<file path="src/rtl/serial_line_driver.sv">
// Framed serial transmitter: start bit, WIDTH data bits LSB first, stop bit,
// each bit held for BIT_CYCLES clocks. One word per valid/ready handshake.
module serial_line_driver #(
  parameter int   WIDTH      = 10,
  parameter int   BIT_CYCLES = 4,
  parameter logic IDLE_LEVEL = 1'b1
) (
  input  logic             i_clk,
  input  logic             i_rst,
  input  logic [WIDTH-1:0] i_data,
  input  logic             i_valid,
  output logic             o_ready,
  output logic             o_c,
  output logic             o_busy,
  output logic             o_done
);

  localparam int CW = (BIT_CYCLES > 1) ? $clog2(BIT_CYCLES) : 1;
  localparam int BW = (WIDTH > 1) ? $clog2(WIDTH) : 1;

  localparam logic [CW-1:0] CYC_LAST = CW'(BIT_CYCLES - 1);
  localparam logic [BW-1:0] BIT_LAST = BW'(WIDTH - 1);

  localparam logic [1:0] ST_IDLE  = 2'd0;
  localparam logic [1:0] ST_START = 2'd1;
  localparam logic [1:0] ST_DATA  = 2'd2;
  localparam logic [1:0] ST_STOP  = 2'd3;

  logic [1:0]       state_q, state_d;
  logic [WIDTH-1:0] shreg_q, shreg_d;
  logic [CW-1:0]    cyc_q, cyc_d;
  logic [BW-1:0]    bit_q, bit_d;
  logic             c_q, c_d;
  logic             done_q, done_d;
  logic             last_cyc;

  assign last_cyc = (cyc_q == CYC_LAST);

  // Next-state logic; line level and done are derived from the next state so
  // they can be registered and appear in the same cycle as the state.
  always_comb begin
    state_d = state_q;
    shreg_d = shreg_q;
    cyc_d   = cyc_q;
    bit_d   = bit_q;
    case (state_q)
      ST_IDLE: begin
        if (i_valid) begin
          state_d = ST_START;
          shreg_d = i_data;
          cyc_d   = '0;
          bit_d   = '0;
        end
      end
      ST_START: begin
        if (last_cyc) begin
          state_d = ST_DATA;
          cyc_d   = '0;
          bit_d   = '0;
        end else begin
          cyc_d = cyc_q + CW'(1);
        end
      end
      ST_DATA: begin
        if (last_cyc) begin
          cyc_d   = '0;
          shreg_d = shreg_q >> 1;
          if (bit_q == BIT_LAST) begin
            state_d = ST_STOP;
            bit_d   = '0;
          end else begin
            bit_d = bit_q + BW'(1);
          end
        end else begin
          cyc_d = cyc_q + CW'(1);
        end
      end
      default: begin
        if (last_cyc) begin
          state_d = ST_IDLE;
          cyc_d   = '0;
        end else begin
          cyc_d = cyc_q + CW'(1);
        end
      end
    endcase

    case (state_d)
      ST_START: c_d = ~IDLE_LEVEL;
      ST_DATA:  c_d = shreg_d[0];
      default:  c_d = IDLE_LEVEL;
    endcase

    done_d = (state_d == ST_STOP) && (cyc_d == CYC_LAST);
  end

  // State registers; reset abandons any frame in flight and wins over a handshake.
  always_ff @(posedge i_clk) begin
    if (!i_rst) begin
      state_q <= ST_IDLE;
      shreg_q <= '0;
      cyc_q   <= '0;
      bit_q   <= '0;
      c_q     <= IDLE_LEVEL;
      done_q  <= 1'b0;
    end else begin
      state_q <= state_d;
      shreg_q <= shreg_d;
      cyc_q   <= cyc_d;
      bit_q   <= bit_d;
      c_q     <= c_d;
      done_q  <= done_d;
    end
  end

  assign o_ready = (state_q == ST_IDLE);
  assign o_busy  = (state_q != ST_IDLE);
  assign o_c     = c_q;
  assign o_done  = done_q;

endmodule

</file>
<file path="config.mk">
export PLATFORM = asap7
export DESIGN_NAME = serial_line_driver
export DESIGN_NICKNAME = d
export VERILOG_FILES = /design/src/rtl/serial_line_driver.sv
export SDC_FILE = /design/constraint.sdc
export NUM_CORES = 1
export LEC_CHECK = 0
export ABC_CLOCK_PERIOD_IN_PS = 240
export BUFFER_PORTS_ARGS = -buffer_cell BUFx2_ASAP7_75t_R
export CORE_MARGIN = 1.2
export CORE_UTILIZATION = 30
export CORNER = TC
export CTS_BUF_LIST = BUFx8_ASAP7_75t_R
export CTS_CLUSTER_DIAMETER = 5
export DETAILED_ROUTE_END_ITERATION = 10
export PLACE_DENSITY = 0.49
export SLEW_MARGIN = 25
export SYNTH_ARGS = -nofsm -noshare
export SYNTH_HDL_FRONTEND = slang
export SYNTH_SLANG_ARGS = --single-unit
</file>
<file path="constraint.sdc">
# times in ps, capacitances in fF
create_clock -name i_clk -period 240 [get_ports i_clk]
set_input_delay 24 -clock i_clk [delete_from_list [all_inputs] [get_ports i_clk]]
set_output_delay 24 -clock i_clk [all_outputs]
set_load 1 [all_outputs]
</file>
-- Word level (Yosys, flattened, before mapping)
Cells that the tools add are included.
- register bits after elaboration: 20
- bits of input ports: 13
- output and inout port bits: 4
- logic and storage cells: 45
- add/subtract/negate cells: 2
- equality and inequality tests: 11
- mux-type cells: 18
- reduce and logical (&&, ||, !) cells: 7
- operator list (cell ; number):
    10-bit two-way mux ; 2
    10-bit case mux with 2 select lines ; 1
    2-bit two-way mux ; 8
    4-bit two-way mux ; 4
    4-bit case mux with 3 select lines ; 1
    2-bit == test (second input constant) ; 5
    2-bit != test (second input constant) ; 3
    2-bit case mux with 3 select lines ; 1
    4-bit by 1-bit adder with 4-bit output (second input constant) ; 1
    2-bit by 1-bit == test with 1-bit output (second input constant) ; 2
    4-bit == test (second input constant) ; 1
    4-bit AND reduction ; 1
    2-bit nonzero test ; 2
    3-bit AND reduction ; 1
    3-bit nonzero test ; 1
    2-bit by 1-bit adder with 2-bit output (second input constant) ; 1
    2-bit zero test ; 1
    1-bit case mux with 2 select lines ; 1
    1-bit logical AND ; 1

-- Longest topological paths before layout
- word-level depth: 6
- depth in mapped cells: 6
- mapped depth without buffers: 4

-- Worst setup path after synthesis
OpenSTA, ideal clock, no wires.
- path kind: flip-flop to flip-flop
- from: register state_q[1]
- to: register bit_q[1]
- setup time: 20.5 ps
- data arrival time: 204.4 ps
- required time: 219.5 ps
- setup slack: 15.1 ps
- cell stages (with the launch flop): 7
- path buffers: 2
- clock period less this slack: 224.9 ps
- cell sequence: DFFHQNx1 > BUFx6f > AND3x1 > AO21x1 > BUFx6f > AO21x1 > AND4x2
- cells in the longest elaborated chain, start to end: 3
- elaborated cells on any way between the ends: 9
- classes of those cells: eq/ne: 5; mux: 1; reduce/logical: 3
- ends and longest elaborated chain (element ; line ; source):
    start: declaration ; 29 ; logic [1:0] state_q, state_d;
    start signal: assignment ; 107 ; state_q <= state_d;
    2-bit by 1-bit == test with 1-bit output (tied with other cells) ; 46 ; case (state_q)
    2-bit != test (no source line) / 3-bit nonzero test (equally long branches) ; - ;
    4-bit AND reduction (no source line) ; - ;
    end signal: assignment ; 110 ; bit_q <= bit_d;
    end: declaration ; 32 ; logic [BW-1:0] bit_q, bit_d;
Several ways; a longest one is shown, not always the timed one.
A chain may end at the register's enable or synchronous reset.

-- Worst setup path after layout
- from: register state_q[0]
- to: output o_ready
- cells in the longest elaborated chain, start to end: 1
- ends and longest elaborated chain (element ; line ; source):
    2-bit zero test ; 116 ; assign o_ready = (state_q == ST_IDLE);
    end: declaration ; 12 ; output logic o_ready,
No other way between the ends.

==> metrics.md <==
| Metric | Value |
|---|---|
| Run status | `finished clean` |
| Setup-failing EPs final | `0` |
| Endpoint type of the worst setup path | `output pin` |
| Worst Path Arrival | `209 ps` |
| Final Cell Area | `19.5 µm²` |
| Setup Total Neg Slack | `0 ps` |
| Synth Warn # | `1` |
| Post-route DRC | `0` |
| Multi-input gate area | `a little over 8 µm²` |
| P per Cell Area | `11500 nW/µm²` |
| Synth Register Bits | `20` |
| Slew @ Worst Pin | `63.1 ps` |
| Slowest stage cell, crit path | `DFFHQNx2` |
| Hold crit path type | `input pin to register` |
| Layout Nets | `167` |
| Distinct cell type count after synthesis | `28` |
| CTS Buffer Depth | `2` |
| Critical path class | `register to output pin` |
| FP Rows | `26` |
| Vias in the first global route | `1137` |
| M2 Use GR | `0.0946` |
| Clock-pin slew on the worst setup and hold paths | `16 ps` |
| Period Utilization, post-route | `0.973` |
| Num ports | `17` |
| Antenna viol nets, final | `0` |
| Initial cell density of the core | `0.311` |
| CTS tree | `done` |
| Fill cells | `270` |
| Sink Count | `20` |
| Die Height | `9.60 µm` |
| Most Used Layer, Global Route | `M2` |
| Global placement routability congestion | `0.511` |
| Routed len/inst | `1.48 µm` |
| First-pass GRT wire length | `495 µm` |
| CP startpoint kind | `register` |
| Yosys top cell area share | `0.375` |
| Die area | `~92 µm²` |
| Drt pass-1 iters | `3` |
| Mapped Area | `15.6 µm²` |
| Synth area leader | `DFFHQNx1` |
| Register Area | `5.85 µm²` |
| WP data required | `216 ps` |
| Area grow syn2layout | `25.5%` |
| Chip width | `about 9.6 µm` |
| RSZ-0062 raised after global routing | `false` |
| Largest net degree at the start of global routing | `17` |
| Slew margin rel. | `0.803` |
| Grt ovf | `0` |
| Hpwl dp | `about 230 µm` |
| Clock root cell | `BUFx8` |
| Fin Hold WS | `2.33 ps` |
| Syn avg cell area | `0.124 µm²` |
| VDD IR max | `3.43 mV` |
| Cells taking the most area after synthesis | `DFFHQNx1 (37%), AND2x2 (9.0%), OA21x2 (7.2%)` |
| All-Layer GR Usage | `0.0422` |
| GR Util M3 | `0.0802` |
| Max-slew violations | `0` |
| CTS buffer count | `3` |
| Pre-CTS WS | `roughly 6.1 ps` |
| Initial drt markers | `47` |
| Vias per cell | `5.67` |
| Cts hold-fix bufs | `0` |
| Worst-skew pair later-pin latency | `45 ps` |
| Setup ws final | `6.53 ps` |
| ANT cells | `0` |
| Fin crit period | `233 ps` |
| Lkg Pwr | `17.8 nW` |
| Layout cell share with drive strength beyond 1 | `0.487` |
| Max incr delay on CP | `73 ps` |
| Max cap viols | `0` |
| Core Area | `50.0 µm²` |
| DR vias | `1156` |
| Crit path cell chain | `BUFx6f -> NAND2x2 -> INVx3 -> BUFx2` |
| Clock Skew | `1.81 ps` |
| Grt M4 use | `0.0159` |
| Input/output buffers | `16` |
| Area post-placement | `18.8 µm²` |
| Syn Nets | `138` |
| Sequential share of the synthesized area | `0.375` |
| DRT Wirelength | `301 µm` |
| Worst-path fanout max | `8` |
| Fmax | `4.28 GHz` |
| Final hold viol count | `0` |
| FF-to-FF setup slack | `10 ps` |
| Syn Inst Count | `125` |
| CTS H-tree lvls | `1` |
Yosys cell counts (all sizes together):
master	n
AOI21	5
AND2	16
BUF	5
OA21	11
OA211	3
OR3	4
AND4	2
AOI22	1
AO32	7
AO21	4
NOR2	4
OR2	3
NAND3	1
INV	21
OR4	1
OR5	1
XOR2	1
AND5	1
AO221	2
OA31	1
OAI21	1
DFFHQN	20
AND3	4
NAND2	6
repair_timing:
action | CTS | global route
pin swaps | 0 | 0
setup endpoints to repair | 1 | 1
setup buffers | 0 | 1
gates resized for setup | 1 | 2
logic make-up (layout without fill, tap and decap cells):
kind of cell / count (synthesis) / count (layout) / synth area share
buffers and inverters: 26 / 53 / 0.0984
DFF: 20 / 20 / 0.375
and+or+nand+nor: 43 / 43 / 0.259
xor gates and xnor gates: 1 / 1 / 0.0103
AOI/OAI and AO/OA: 35 / 35 / 0.258
cell type report:
type,count,share of cell area
sequential,20,0.299
clock buffer,3,0.0269
timing repair buffer,29,0.127
inverter,21,0.0493
tap,52,0.0777
multi-input combinational,79,0.420
worst paths after layout:
check / endpoint / cells past startpoint / from
setup reg to reg: bit_q[3]$_SDFFE_PN0P_ / 5 / state_q[0]$_SDFF_PN0_
setup / recovery: o_ready / 4 / state_q[0]$_SDFF_PN0_
hold reg to reg: shreg_q[7]$_SDFFE_PN0P_ / 3 / shreg_q[8]$_SDFFE_PN0P_
hold / removal: shreg_q[7]$_SDFFE_PN0P_ / 3 / i_data[7]
metal layers:
metal	wire length (µm)	up-vias
M1	-	482
M2	132	607
M3	136	55
M4	21	12
M5	10	0
M6	0	0
M7	0	-
per-stage QoR:
step	std cells	utilization	total power, mW
2_1_floorplan	125	-	0.141
3_5_place_dp	200	0.376	0.152
3_3_place_gp	200	0.376	0.152
5_1_grt	204	0.390	0.231
4_1_cts	203	0.387	0.225
6_report	204	0.390	0.224
critical path, delay by kind of cell (launching register included):
family        cells  cell delay [ps]
flops             1               73
simple gates      1               20
buf+inv           3               69
cell usage in the layout (no fill, tap or decap), types with 2 or more instances in the layout:
| cell type | instances |
|---|---|
| OR3x1 | 4 |
| AND3x1 | 4 |
| AND4x2 | 2 |
| AND2x2 | 16 |
| DFFHQNx1 | 19 |
| OA211x2 | 3 |
| BUFx3 | 10 |
| OR2x2 | 3 |
| AOI21x1 | 5 |
| NAND2x1 | 5 |
| BUFx8 | 3 |
| NOR2x1 | 4 |
| INVx1 | 19 |
| OA21x2 | 11 |
| AO21x1 | 4 |
| BUFx6f | 3 |
| AO32x1 | 7 |
| BUFx2 | 16 |
registers in the layout, summed over array words and instances (netlist names):
signal,count
bit_q,4
cyc_q,2
o_c,1
o_done,1
shreg_q,10
state_q,2
report_power, final:
group / internal [mW] / switching (mW)
Sequential: 0.105 / 0.00323
Clock: 0.0427 / 0.0312
Combinational: 0.0227 / 0.0189
Power figures use the tool's default switching activity.
